[config.mk]
export PLATFORM = ihp-sg13g2
export DESIGN_NAME = breakpoint_unit_flat
export DESIGN_NICKNAME = d
export VERILOG_FILES = /design/src/rtl/breakpoint_unit_if.sv /design/src/rtl/breakpoint_unit.sv /design/src/flat_wrapper.sv
export SDC_FILE = /design/constraint.sdc
export NUM_CORES = 1
export LEC_CHECK = 0
export ABC_CLOCK_PERIOD_IN_PS = 2860
export BUFFER_PORTS_ARGS = -buffer_cell sg13g2_buf_2
export CAP_MARGIN = 15
export CELL_PAD_IN_SITES_DETAIL_PLACEMENT = 1
export CELL_PAD_IN_SITES_GLOBAL_PLACEMENT = 1
export CORE_AREA = 20 20 121 124
export DETAILED_ROUTE_END_ITERATION = 7
export DIE_AREA = 0 0 141 144
export PLACE_DENSITY_LB_ADDON = 0.1
export SLEW_MARGIN = 10
export SYNTH_ARGS = -nofsm -noshare
export SYNTH_HDL_FRONTEND = slang
export SYNTH_SLANG_ARGS = --single-unit
export TNS_END_PERCENT = 50
[constraint.sdc]
create_clock -name i_clk -period 2.86 [get_ports i_clk]
set_clock_uncertainty 0.1 [all_clocks]
set_input_delay 0.286 -clock i_clk [delete_from_list [all_inputs] [get_ports i_clk]]
set_output_delay 0.286 -clock i_clk [all_outputs]
set_load 0.02 [all_outputs]
[src/rtl/breakpoint_unit_if.sv]
// Bus between the breakpoint unit and the front panel / halt controller.
// The master drives the PC, the fetch strobe, the panel switches and the buttons. The slave returns the hit status and the slot LEDs.
interface breakpoint_unit_if #(
    parameter int ADDR_WIDTH = 16,
    parameter int NUM_SLOTS  = 2
);
    logic [ADDR_WIDTH-1:0] i_pc;
    logic                  i_fetchN;
    logic                  i_breakpointEnableN;
    logic [ADDR_WIDTH-1:0] i_swAddr;
    logic                  i_swSlot;
    logic                  i_btnSet;
    logic                  i_btnClear;
    logic                  i_btnContinue;
    logic                  o_breakpointHitN;
    logic                  o_hitSlot;
    logic [NUM_SLOTS-1:0]  o_slotValid;

    modport master (
        output i_pc, i_fetchN, i_breakpointEnableN, i_swAddr, i_swSlot,
               i_btnSet, i_btnClear, i_btnContinue,
        input  o_breakpointHitN, o_hitSlot, o_slotValid
    );

    modport slave (
        input  i_pc, i_fetchN, i_breakpointEnableN, i_swAddr, i_swSlot,
               i_btnSet, i_btnClear, i_btnContinue,
        output o_breakpointHitN, o_hitSlot, o_slotValid
    );
endinterface

[src/rtl/breakpoint_unit.sv]
// Two-slot PC breakpoint comparator with a latched, active-low hit.
// A Continue press releases the hit and skips exactly one fetch so the halted instruction can run.
module breakpoint_unit #(
    parameter int ADDR_WIDTH = 16,
    parameter int NUM_SLOTS  = 2
) (
    input logic              i_clk,
    input logic              i_resetn,
    breakpoint_unit_if.slave bus
);
    typedef enum logic [1:0] {ARMED, HIT, SKIP} stateT;

    stateT                 state, stateNext;
    logic [2:0]            setSync, clearSync, continueSync;
    logic                  setEvent, clearEvent, continueEvent;
    logic [ADDR_WIDTH-1:0] holdAddr;
    logic                  holdSlot;
    logic [ADDR_WIDTH-1:0] slotAddr [NUM_SLOTS];
    logic [NUM_SLOTS-1:0]  slotValid;
    logic                  hitSlot;
    logic                  anyMatch, matchSlot, loadHitSlot, fetch;

    // Each button goes through two synchronizer flops and a delay flop, which yields one event per press.
    always_ff @(posedge i_clk) begin
        if (!i_resetn) begin
            setSync      <= '0;
            clearSync    <= '0;
            continueSync <= '0;
        end else begin
            setSync      <= {setSync[1:0], bus.i_btnSet};
            clearSync    <= {clearSync[1:0], bus.i_btnClear};
            continueSync <= {continueSync[1:0], bus.i_btnContinue};
        end
    end

    assign setEvent      = setSync[1] & ~setSync[2];
    assign clearEvent    = clearSync[1] & ~clearSync[2];
    assign continueEvent = continueSync[1] & ~continueSync[2];
    assign fetch         = ~bus.i_fetchN;

    // Clear empties every slot. A Set in the same cycle then re-arms only the selected slot.
    always_ff @(posedge i_clk) begin
        if (!i_resetn) begin
            holdAddr  <= '0;
            holdSlot  <= 1'b0;
            slotValid <= '0;
            for (int i = 0; i < NUM_SLOTS; i++) begin
                slotAddr[i] <= '0;
            end
        end else begin
            holdAddr <= bus.i_swAddr;
            holdSlot <= bus.i_swSlot;
            if (clearEvent) begin
                slotValid <= '0;
            end
            if (setEvent) begin
                slotAddr[holdSlot]  <= holdAddr;
                slotValid[holdSlot] <= 1'b1;
            end
        end
    end

    // The loop runs downward so that the lowest matching slot index wins.
    always_comb begin
        anyMatch  = 1'b0;
        matchSlot = 1'b0;
        for (int i = NUM_SLOTS - 1; i >= 0; i--) begin
            if (slotValid[i] && (slotAddr[i] == bus.i_pc)) begin
                anyMatch  = 1'b1;
                matchSlot = 1'(i);
            end
        end
    end

    always_ff @(posedge i_clk) begin
        if (!i_resetn) begin
            state   <= ARMED;
            hitSlot <= 1'b0;
        end else begin
            state <= stateNext;
            if (loadHitSlot) begin
                hitSlot <= matchSlot;
            end
        end
    end

    always_comb begin
        stateNext   = state;
        loadHitSlot = 1'b0;
        case (state)
            ARMED: begin
                if (clearEvent) begin
                    stateNext = ARMED;
                end else if (fetch && !bus.i_breakpointEnableN && anyMatch) begin
                    stateNext   = HIT;
                    loadHitSlot = 1'b1;
                end
            end
            HIT: begin
                if (clearEvent || bus.i_breakpointEnableN) begin
                    stateNext = ARMED;
                end else if (continueEvent) begin
                    stateNext = SKIP;
                end
            end
            SKIP: begin
                if (clearEvent || fetch) begin
                    stateNext = ARMED;
                end
            end
            default: stateNext = ARMED;
        endcase
    end

    assign bus.o_breakpointHitN = (state != HIT);
    assign bus.o_hitSlot        = hitSlot;
    assign bus.o_slotValid      = slotValid;
endmodule

[src/flat_wrapper.sv]
// flat-port wrapper written by rule: the top's interface ports become plain ports
module breakpoint_unit_flat 
#(
    parameter int ADDR_WIDTH = 16,
    parameter int NUM_SLOTS  = 2
)
  (i_clk, i_resetn, bus_i_pc, bus_i_fetchN, bus_i_breakpointEnableN, bus_i_swAddr, bus_i_swSlot, bus_i_btnSet, bus_i_btnClear, bus_i_btnContinue, bus_o_breakpointHitN, bus_o_hitSlot, bus_o_slotValid);
  breakpoint_unit_if #(.ADDR_WIDTH(ADDR_WIDTH), .NUM_SLOTS(NUM_SLOTS)) bus_i ();
  input logic i_clk;
  input logic i_resetn;
  input wire logic [$bits(bus_i.i_pc)-1:0] bus_i_pc;
  input wire logic [$bits(bus_i.i_fetchN)-1:0] bus_i_fetchN;
  input wire logic [$bits(bus_i.i_breakpointEnableN)-1:0] bus_i_breakpointEnableN;
  input wire logic [$bits(bus_i.i_swAddr)-1:0] bus_i_swAddr;
  input wire logic [$bits(bus_i.i_swSlot)-1:0] bus_i_swSlot;
  input wire logic [$bits(bus_i.i_btnSet)-1:0] bus_i_btnSet;
  input wire logic [$bits(bus_i.i_btnClear)-1:0] bus_i_btnClear;
  input wire logic [$bits(bus_i.i_btnContinue)-1:0] bus_i_btnContinue;
  output wire logic [$bits(bus_i.o_breakpointHitN)-1:0] bus_o_breakpointHitN;
  output wire logic [$bits(bus_i.o_hitSlot)-1:0] bus_o_hitSlot;
  output wire logic [$bits(bus_i.o_slotValid)-1:0] bus_o_slotValid;
  assign bus_i.i_pc = bus_i_pc;
  assign bus_i.i_fetchN = bus_i_fetchN;
  assign bus_i.i_breakpointEnableN = bus_i_breakpointEnableN;
  assign bus_i.i_swAddr = bus_i_swAddr;
  assign bus_i.i_swSlot = bus_i_swSlot;
  assign bus_i.i_btnSet = bus_i_btnSet;
  assign bus_i.i_btnClear = bus_i_btnClear;
  assign bus_i.i_btnContinue = bus_i_btnContinue;
  assign bus_o_breakpointHitN = bus_i.o_breakpointHitN;
  assign bus_o_hitSlot = bus_i.o_hitSlot;
  assign bus_o_slotValid = bus_i.o_slotValid;
  breakpoint_unit #(.ADDR_WIDTH(ADDR_WIDTH), .NUM_SLOTS(NUM_SLOTS)) u_core (.i_clk(i_clk), .i_resetn(i_resetn), .bus(bus_i));
endmodule
Word level (Yosys, flattened, before mapping)
Memory sizes are Yosys's and may differ from the RTL's.
Index checks and enable logic that the tools add are counted.
{"block": "word_totals", "n_memories": 1, "ramBits": 32, "reg_bits": 31, "input_bits": 40}
{"memory": "u_core.slotAddr", "depth": 2, "word_bits": 16, "read_ports": 2, "rd_clocked_by_memory_dff": 0, "write_ports": 2, "line": "breakpoint_unit.sv:18", "source": "logic [ADDR_WIDTH-1:0] slotAddr [NUM_SLOTS];"}
{"block": "classes", "order_cmp": 2, "n_eq_ne": 8, "n_mux": 24, "bitwise": 8, "reduce_logical": 11}
{"operator": "$eq A16 B16 Y1", "n": 2}
{"operator": "$mux W16", "n": 1}
{"operator": "$mux W2", "n": 8}
{"operator": "$reduce_or A16 Y1", "n": 1}
{"operator": "$mux W1", "n": 13}
{"operator": "$ne A3 B1 Y1 const B", "n": 2}
{"operator": "$pmux W2 S3", "n": 1}
{"operator": "$logic_and A1 B1 Y1", "n": 5}
{"operator": "$ne A2 B1 Y1 const B", "n": 2}
{"operator": "$not A1 Y1", "n": 4}
{"operator": "$and A1 B1 Y1", "n": 3}
{"operator": "$reduce_and A3 Y1", "n": 1}
{"operator": "$eq A2 B1 Y1 const B", "n": 1}
{"operator": "$eq A2 B2 Y1 const B", "n": 1}
{"operator": "$logic_not A2 Y1", "n": 1}
{"operator": "$logic_or A1 B1 Y1", "n": 2}
{"operator": "$lt A1 B2 Y1 const B", "n": 1}
{"operator": "$or A2 B2 Y2", "n": 1}
{"operator": "$demux W1 S1", "n": 1}
{"operator": "$ge A1 B1 Y1 const B", "n": 1}
{"operator": "$logic_not A1 Y1", "n": 1}

Depth between registers and ports, before layout
Gate-level depths: netlist of run 1.
{"block": "depth", "ltp_word": 8, "mapped_depth": 6, "mapped_depth_nobuf": 5}

Worst setup path before layout of run 1
OpenSTA, ideal clock, no wires.
{"block": "synth_path", "path_type": "input -> register", "from": "in bus_i_breakpointEnableN", "to": "reg u_core.hitSlot, in the netlist u_core.bus.o_hitSlot", "setup_slack_ns": 1.682, "stages": 5, "n_path_buf": 0, "setup_time_ns": 0.138, "arrival_ns": 0.940, "required_time_ns": 2.622, "cell_sequence": "or3_1 nor4_1 and3_1 nand4_1 a221oi_1"}
{"block": "synth_via", "elab_chain_len": 6}
{"item": "from (decl)", "line": "flat_wrapper.sv:13", "source": "input wire logic [$bits(bus_i.i_breakpointEnableN)-1:0] bus_i_breakpointEnableN;"}
{"item": "$logic_not A1 Y1", "line": "breakpoint_unit.sv:94", "source": "end else if (fetch && !bus.i_breakpointEnableN && anyMatch) begin"}
{"item": "$logic_and A1 B1 Y1 (2 in series)", "line": "breakpoint_unit.sv:94"}
{"item": "$mux W1", "line": "breakpoint_unit.sv:94"}
{"item": "$mux W1", "line": "breakpoint_unit.sv:92", "source": "if (clearEvent) begin"}
{"item": "$mux W1", "line": "breakpoint_unit.sv:90", "source": "case (state)"}
{"item": "to (signal assigned)", "line": "breakpoint_unit.sv:82", "source": "hitSlot <= matchSlot;"}
{"item": "to (decl)", "line": "breakpoint_unit.sv:20", "source": "logic hitSlot;"}
Every way passes these cells.
A chain may end at the register's enable or synchronous reset.

==> results.yml, run 1 <==
sta:
  fanout_violations: 1
  slew_violations: 0
  hold-worst-slack_ns: 0.0244
  finalSetupViolCount: 0
  relSlewSlack_pct: 91.1
  fin_crit_sh_pct: 45.8
  period_needed_ns: 1.31
  max_freq_ghz: 0.764
  finalHoldViolations: 0
  setup_tns_ns: 0
  rsz0062_at_grt: "no"
  tightestPinTransition_ns: 0.223
final_layout:
  final_area_um2: 6360
  diodes: 0
  fin_util_pct: 64.2
  syn2layout_area_growth_pct: 32.5
  seqCellArea_um2: 3090
  nets: 423
  drive_above_1_share_pct: 16.8
  multiInputGateArea_um2: 1460
  num-fill-cells: 615
placement:
  portBuffers: 43
  gp_congestion: 0.495
  place_hpwl_um: 7060
  post_dp_cell_area_um2: 5670
global_route:
  grt_pass1_vias: 2088
  grt_overflow: 0
  grt_max_degree: 17
  track_usage_pct: 6.50
  grt_use_metal3_pct: 10.0
  antenna_found_initial: 0
  use_metal2_pct: 16.7
  metal4_usage_pct: 0
  grt_pass1_wl_um: 14100
  busiest_layer: "Metal2"
detailed_routing:
  drtAntennaViolNets: 0
  drtPass1Iterations: 4
  drt_iter0_markers: 74
  vias: 1889
  wirelength_um: 9030
  drc: 0
  wl_per_cell_um: 23.6
  vias_per_cell: 4.95
logic_synthesis:
  synthTopCellsByArea: "dfrbpq_1, a22oi_1, xnor2_1"
  ys.flop_type: "dfrbpq_1"
  netlist_instances: 236
  post-synth-top-count-cell: "dfrbpq_1"
  ys_seq_elements: 63
  yosysSeqAreaShare_pct: 64.3
  yosys_warnings: 1
  synth_top_cell_area_share_pct: 64.3
  syn-cell-area_um2: 4800
  synthDistinctLibCells: 27
  yosysTopAreaCell: "dfrbpq_1"
  ys_top_cells_by_count: "dfrbpq_1, inv_1, a22oi_1, and2_1, xnor2_1"
  syn_area_per_cell_um2: 20.4
setup_path:
  critPathTopFamily: "buffers and inverters"
  timing.rr.end: "u_core.slotAddr[0][7]"
  critPathBufInv: 3
  path_depth: 7
  rr_startpoint: "u_core.setSync[1]"
  crit_required_ns: 2.97
  worstSetupStartpoint: "u_core.setSync[1]"
  crit_fanout: 8
  reg2reg_slack_ns: 1.55
  rr_worst_depth: 7
  endpoint: "u_core.slotAddr[0][7]"
  start_kind: "flip-flop"
  crit_path_top_delay_cell: "buf_1"
  path_cells: "nor2b_1 -> nand2_1 -> nor2_2 -> buf_1 -> buf_1 -> a22oi_1 -> inv_1"
  arrival_ns: 1.42
  cp_common_cell: "buf_1"
  critPathCaptureType: "flip-flop"
  crit_path_max_incr_delay_ns: 0.20
  path_class: "reg -> reg"
power:
  total_power_mw: 1.98
  leakagePower_nw: 224
  ir_drop_uv: 2320
  power_density_nw_per_um2: 311
floorplanning:
  fp.dieH_um: 144
  tap_cells: 0
  fp.dieArea_um2: 20300
  initial_core_util_pct: 48.5
  io_pins: 44
  core_area_um2: 9910
  rows: 26
  die_x_um: 141
status:
  status: "finished, violations left"
  failed_checks: "max-fanout violations"
clock_tree:
  clockBufferDepth: 2
  clockRootBuffer: "buf_4"
  clk_latency_ns: 0.33
  postCtsSetupBuffers: 0
  ctsHtreeMaxLevel: 4
  clkTransAtPathRegs_ns: 0.03
  cts_tree: "built"
  cts.sinks: 63
  cts_made_buffers: 17
min_path:
  hold_path_class: "in -> reg"
job:
  maxCapViolCount: 0
## worst min path at each step
| stage | cells past startpoint | start | slack (ns) | endpoint |
|---|---|---|---|---|
| after floorplan | 1 | u_core.clearSync[0] | 0.15 | u_core.clearSync[1] |
| after global placement | 1 | u_core.continueSync[0] | 0.15 | u_core.continueSync[1] |
| after detailed placement | 1 | u_core.continueSync[0] | 0.16 | u_core.continueSync[1] |
| after CTS | 2 | bus_i_swAddr[12] | 0.001 | u_core.holdAddr[12] |
| after global routing | 2 | bus_i_swAddr[13] | 0.003 | u_core.holdAddr[13] |
| final | 2 | bus_i_swAddr[13] | 0.02 | u_core.holdAddr[13] |
## cells by family (layout without fill, tap and decap cells)
family                 count (synthesis)  count (layout)  synth area share [%]
flip-flops                            63              63                  64.3
AND/OR/NAND/NOR                       56              56                  11.4
buffers and inverters                 43             127                  5.29
AO/OA/AOI/OAI                         41              41                  9.19
XOR/XNOR                              32              32                  9.67
other                                  1              63                 0.151
## metrics by stage
stage               worst slack (ns)  std cells
finish                          1.55        382
detailed placement              1.47        346
floorplan                       1.68        298
CTS                             1.56        373
global route                    1.45        382
global placement                1.48        346
## power breakdown
group / switching, mW / internal, mW
Clock: 0.235 / 0.421
Combinational: 0.0483 / 0.0490
Sequential: 0.00872 / 1.22
Total: 0.292 / 1.69
## registers in the layout, summed over array words and instances (netlist names)
name	cells
u_core.setSync	3
u_core.slotAddr	32
u_core.clearSync	3
u_core.state	2
u_core.bus.o_hitSlot	1
u_core.bus.o_slotValid	2
u_core.continueSync	3
u_core.holdSlot	1
u_core.holdAddr	16
## layer usage
layer	wire, µm	vias to the layer above
Metal5	0	-
Metal4	86	0
Metal3	3790	20
Metal2	5150	803
Metal1	-	1066
## placed cells by master (no fill, tap or decap), types with 6 or more instances in the layout
master / instances
buf_8: 16
dlygate4sd3_1: 18
tiehi: 63
and2_1: 29
xnor2_1: 22
a22oi_1: 32
nand4_1: 6
buf_1: 12
inv_1: 37
buf_2: 43
dfrbpq_1: 63
xor2_1: 10
## what timing repair did
item	in CTS	in global routing
gates resized for setup	0	0
hold buffers	9	9
hold endpoints to repair	9	9
## area by class of cell
type,count,area share (%)
Sequential cell,63,48.5
Multi-Input combinational cell,129,22.9
Timing Repair Buffer,73,12.1
Tie cell,63,7.18
Clock buffer,17,6.16
Inverter,36,3.08
Clock inverter,1,0.0855
Note: power is estimated with default switching activity, not from simulation.
==> run 2: changes to the inputs <==
--- a/config.mk
+++ b/config.mk
@@ -5,14 +5,15 @@
 export SDC_FILE = /design/constraint.sdc
 export NUM_CORES = 1
 export LEC_CHECK = 0
-export ABC_CLOCK_PERIOD_IN_PS = 2860
+export ABC_AREA = 1
+export ABC_CLOCK_PERIOD_IN_PS = 1100
 export BUFFER_PORTS_ARGS = -buffer_cell sg13g2_buf_2
 export CAP_MARGIN = 15
 export CELL_PAD_IN_SITES_DETAIL_PLACEMENT = 1
 export CELL_PAD_IN_SITES_GLOBAL_PLACEMENT = 1
-export CORE_AREA = 20 20 121 124
+export CORE_AREA = 20 20 137 140
 export DETAILED_ROUTE_END_ITERATION = 7
-export DIE_AREA = 0 0 141 144
+export DIE_AREA = 0 0 157 160
 export PLACE_DENSITY_LB_ADDON = 0.1
 export SLEW_MARGIN = 10
 export SYNTH_ARGS = -nofsm -noshare
==> constraint.sdc (replaced) <==
create_clock -name i_clk -period 1.1 [get_ports i_clk]
set_clock_uncertainty 0.1 [all_clocks]
set_input_delay 0.11 -clock i_clk [delete_from_list [all_inputs] [get_ports i_clk]]
set_output_delay 0.11 -clock i_clk [all_outputs]
set_load 0.02 [all_outputs]
==> results.yml, run 2 <==
detailed_routing:
  wl_metal2_um: 6920
  wirelength_um: 11400
  drtAntennaViolNets: 0
  routed.top_layer: "Metal4"
  wl_metal3_um: 4450
  drc: 0
  drtPass1Iterations: 4
  vias: 2520
  wl_per_cell_um: 20.8
  vias_per_cell: 4.59
  drt_iter0_markers: 83
  route.metal4.wl_um: 39
logic_synthesis:
  synthDistinctLibCells: 21
  post-synth-top-count-cell: "nand2_1"
  synth_top_cell_area_share_pct: 57.5
  yosys_warnings: 1
  yosysTopAreaCell: "dfrbpq_1"
  synthTopCellsByArea: "dfrbpq_1, nand2_1, o21ai_1"
  yosysSeqAreaShare_pct: 57.5
  ys_seq_elements: 63
  syn-cell-area_um2: 5370
  syn_area_per_cell_um2: 15.0
  ys.flop_type: "dfrbpq_1"
  netlist_instances: 359
  ys_top_cells_by_count: "nand2_1, inv_1, dfrbpq_1, o21ai_1, nor2_1"
clock_tree:
  clockRootBuffer: "buf_4"
  clk_latency_ns: 0.34
  clockBufferDepth: 2
  cts_made_buffers: 17
  ctsHtreeMaxLevel: 4
  cts_tree: "built"
  clkTransAtPathRegs_ns: 0.03
  cts.sinks: 63
sta:
  hold-worst-slack_ns: 0.0762
  relSlewSlack_pct: 92.3
  fanout_violations: 1
  tightestPinTransition_ns: 0.194
  period_needed_ns: 1.15
  slew_violations: 0
  max_freq_ghz: 0.873
  setup_slack_ns: -0.0455
  rsz0062_at_grt: "yes"
  finalHoldViolations: 0
  fin_crit_sh_pct: 104
  finalSetupViolCount: 3
final_layout:
  seqCellArea_um2: 3090
  fin_util_pct: 54.1
  drive_above_1_share_pct: 20.2
  syn2layout_area_growth_pct: 37.9
  top_register: "u_core.slotAddr"
  largest_reg_flops: 32
  num-fill-cells: 983
  final_area_um2: 7400
  stdcell_count: 549
  top_regs: "u_core.slotAddr: 32 flops, u_core.holdAddr: 16 flops"
  multiInputGateArea_um2: 1840
  final_common_cell: "nand2_1"
  final_cell_mix: "nand2_1, inv_1, tiehi"
  nets: 590
  diodes: 0
setup_path:
  crit_fanout: 3
  crit_required_ns: 1.22
  path_class: "reg -> reg"
  start_kind: "flip-flop"
  arrival_ns: 1.26
  critPathCaptureType: "flip-flop"
floorplanning:
  die_x_um: 157
  io_pins: 44
  fp.dieArea_um2: 25100
  initial_core_util_pct: 39.3
  rows: 31
  core_area_um2: 13700
  fp.dieH_um: 160
  tap_cells: 0
placement:
  gp_congestion: 0.493
  portBuffers: 43
  post_dp_cell_area_um2: 6470
  dp.cells: 499
  place_hpwl_um: 8680
status:
  status: "finished, violations left"
  failed_checks: "max-fanout violations, negative setup slack"
global_route:
  grt_pass1_wl_um: 17900
  grt_max_degree: 17
  antenna_found_initial: 0
  grt_overflow: 0
  grt_pass1_vias: 2784
  track_usage_pct: 6.64
power:
  power_density_nw_per_um2: 715
  ir_drop_uv: 28200
  leakagePower_nw: 372
min_path:
  hold_path_class: "in -> reg"
job:
  maxCapViolCount: 0
[run 2: changes by cell type in the layout (fill, tap and decap cells not counted), moves of 27 or more]
| cell | change |
|---|---|
| buf_1 | +31 |
| nand2_1 | +97 |
| o21ai_1 | +38 |
| a22oi_1 | -32 |
| inv_1 | +27 |
| and2_1 | -29 |
[run 2: final timing paths]
| check | end | slack, ns | cells past startpoint | from |
|---|---|---|---|---|
| worst max-delay path | u_core.state[1] | -0.05 | 7 | u_core.slotAddr[0][7] |
| worst min register to register | u_core.setSync[1] | 0.16 | 2 | u_core.setSync[0] |
| worst min-delay path | u_core.state[1] | 0.08 | 7 | bus_i_fetchN |
| worst max register to register | u_core.state[1] | -0.05 | 7 | u_core.slotAddr[0][7] |
[run 2: layout make-up]
class	count	share of cell area [%]
Inverter	78	6.25
Timing Repair Buffer	117	15.6
Clock inverter	1	0.0735
Clock buffer	17	5.30
Multi-Input combinational cell	210	24.8
Sequential cell	63	41.8
Tie cell	63	6.18
[run 2: report_power, final]
part	internal, mW	switching (mW)
Combinational	0.165	0.194
Sequential	3.18	0.0256
Clock	1.10	0.626
[run 2: cells by family after synthesis]
| family | count (synthesis) | synth area share [%] |
|---|---|---|
| flops | 63 | 57.5 |
| xor+xnor | 13 | 3.51 |
| compound gates | 47 | 8.01 |
| simple gates | 150 | 21.3 |
| other cells | 1 | 0.135 |
| buf+inv | 85 | 9.60 |
[run 2: what timing repair did]
action | 4_1_cts | 5_1_grt
setup buffers | 12 | 1
cloned | 0 | 0
setup endpoints to repair | 3 | 15
resized for setup | 13 | 16
hold buffers | 22 | 0
endpoints found under the hold margin | 26 | 0
pin swaps | 14 | 8
[run 2: worst max-delay path, cell delays in order (launching register included)]
cell and delay (ns):
dfrbpq_2 0.19, xnor2_1 0.15, nand2_1 0.10, nor3_2 0.11, nand3_1 0.14, nand3_1 0.10
a21oi_1 0.09, nor2_2 0.06
[run 2: metrics by stage]
stage | setup TNS [ns] | worst slack [ns] | power, mW
floorplan | 0 | 0.111 | 3.39
global placement | -0.130 | -0.0556 | 3.52
detailed placement | -0.237 | -0.100 | 3.53
CTS | -0.115 | -0.0520 | 5.33
global route | -0.412 | -0.149 | 5.48
finish | -0.108 | -0.0455 | 5.29
[run 2: layer usage]
metal,global-route usage [%],vias up
Metal5,0,-
Metal3,9.57,12
Metal1,-,1435
Metal4,0,0
Metal2,17.8,1073
==> run 3: changes to the inputs <==
--- a/config.mk
+++ b/config.mk
@@ -5,15 +5,13 @@
 export SDC_FILE = /design/constraint.sdc
 export NUM_CORES = 1
 export LEC_CHECK = 0
-export ABC_AREA = 1
-export ABC_CLOCK_PERIOD_IN_PS = 1100
 export BUFFER_PORTS_ARGS = -buffer_cell sg13g2_buf_2
 export CAP_MARGIN = 15
 export CELL_PAD_IN_SITES_DETAIL_PLACEMENT = 1
 export CELL_PAD_IN_SITES_GLOBAL_PLACEMENT = 1
-export CORE_AREA = 20 20 137 140
+export CORE_AREA = 20 20 139 142
 export DETAILED_ROUTE_END_ITERATION = 7
-export DIE_AREA = 0 0 157 160
+export DIE_AREA = 0 0 159 162
 export PLACE_DENSITY_LB_ADDON = 0.1
 export SLEW_MARGIN = 10
 export SYNTH_ARGS = -nofsm -noshare
==> results.yml, run 3 (synthesis gave the netlist of run 1 again) <==
status:
  status: "finished, violations left"
  failed_checks: "max-fanout violations, negative setup slack"
final_layout:
  nets: 448
  top_register: "u_core.slotAddr"
  syn2layout_area_growth_pct: 39.2
  multiInputGateArea_um2: 1500
  largest_reg_flops: 32
  diodes: 0
  seqCellArea_um2: 3090
  fin_util_pct: 48.1
  top_regs: "u_core.slotAddr: 32 flops, u_core.holdAddr: 16 flops"
  final_common_cell: "tiehi"
  final_cell_mix: "tiehi, dfrbpq_1, buf_2"
  num-fill-cells: 915
  final_area_um2: 6690
  drive_above_1_share_pct: 19.4
global_route:
  grt_max_degree: 17
  grt_pass1_wl_um: 14800
  antenna_found_initial: 0
  grt_overflow: 0
  grt_pass1_vias: 2208
  track_usage_pct: 5.42
placement:
  gp_congestion: 0.515
  post_dp_cell_area_um2: 5840
  portBuffers: 43
  place_hpwl_um: 7330
detailed_routing:
  drtAntennaViolNets: 0
  drc: 0
  wirelength_um: 9490
  vias_per_cell: 4.76
  drtPass1Iterations: 4
  wl_per_cell_um: 23.3
  drt_iter0_markers: 73
  vias: 1937
setup_path:
  crit_required_ns: 1.19
  crit_fanout: 2
  start_kind: "flip-flop"
  rr_startpoint: "u_core.slotAddr[1][15]"
  critPathCaptureType: "flip-flop"
  arrival_ns: 1.23
  path_class: "reg -> reg"
  worstSetupStartpoint: "u_core.slotAddr[1][15]"
clock_tree:
  ctsHtreeMaxLevel: 4
  cts_tree: "built"
  clkTransAtPathRegs_ns: 0.03
  clk_latency_ns: 0.33
  cts_made_buffers: 17
  clockBufferDepth: 2
  clockRootBuffer: "buf_4"
  cts.sinks: 63
sta:
  finalSetupViolCount: 1
  fanout_violations: 1
  relSlewSlack_pct: 92.2
  rsz0062_at_grt: "yes"
  fin_crit_sh_pct: 104
  hold-worst-slack_ns: 0.0541
  slew_violations: 0
  setup_slack_ns: -0.0409
  period_needed_ns: 1.14
  max_freq_ghz: 0.876
  tightestPinTransition_ns: 0.195
  finalHoldViolations: 0
floorplanning:
  rows: 31
  die_x_um: 159
  io_pins: 44
  tap_cells: 0
  fp.dieArea_um2: 25800
  core_area_um2: 13900
  initial_core_util_pct: 34.6
  fp.dieH_um: 162
job:
  maxCapViolCount: 0
power:
  power_density_nw_per_um2: 777
  total_power_mw: 5.19
  ir_drop_uv: 15300
  leakagePower_nw: 458
min_path:
  min_from: "bus_i_pc[6]"
  hold_path_class: "in -> reg"
run 3: cell count changes in the layout (fill, tap and decap cells not counted), sizes merged, moves of 18 or more:
cell and change:
o21ai -38, buf -20, and2 +29, inv -42
xnor2 +18, nor2 -22, a22oi +32, nand2 -107
run 3: path summary, 6_finish.rpt:
path	depth (start not counted)	endpoint	slack (ns)
max	5	u_core.bus.o_hitSlot	-0.04
min	5	u_core.state[0]	0.05
max reg2reg	5	u_core.bus.o_hitSlot	-0.04
min reg2reg	1	u_core.continueSync[1]	0.16
run 3: per-layer routing:
metal | vias to the layer above | GRT usage [%] | wire (µm)
Metal1 | 1117 | - | -
Metal2 | 804 | 13.5 | 5040
Metal3 | 16 | 8.74 | 4270
Metal4 | 0 | 0 | 180
Metal5 | - | 0 | 0
run 3: where the power goes:
| group | switching [mW] | total (mW) | internal, mW |
|---|---|---|---|
| Clock | 0.626 | 1.72 | 1.10 |
| Combinational | 0.133 | 0.283 | 0.151 |
| Sequential | 0.0218 | 3.19 | 3.17 |
run 3: worst max-delay path, cell delays in order (launching register included):
cell	delay [ns]
dfrbpq_2	0.19
xor2_1	0.12
nor4_2	0.16
and3_1	0.16
nand4_1	0.11
a221oi_1	0.15
run 3: area by class of cell:
class	instances	area share, %
Sequential cell	63	46.2
Multi-Input combinational cell	129	22.4
Clock buffer	17	5.86
Clock inverter	1	0.0814
Timing Repair Buffer	98	15.7
Tie cell	63	6.84
Inverter	36	2.93
run 3: timing repair:
action                                  CTS  global route
resized for setup                         4             5
pin swaps                                 7             1
endpoints found under the hold margin    22             0
hold buffers                             23             0
setup buffers                             0             4
endpoints found under the setup margin    4            33
run 3: stage by stage:
step | cells | setup TNS (ns) | setup WS, ns
2_1_floorplan | 298 | 0 | 0.0235
3_3_place_gp | 362 | -0.0518 | -0.0345
3_5_place_dp | 362 | -0.110 | -0.0714
4_1_cts | 403 | -0.0464 | -0.0349
5_1_grt | 407 | -0.161 | -0.124
6_report | 407 | -0.0409 | -0.0409
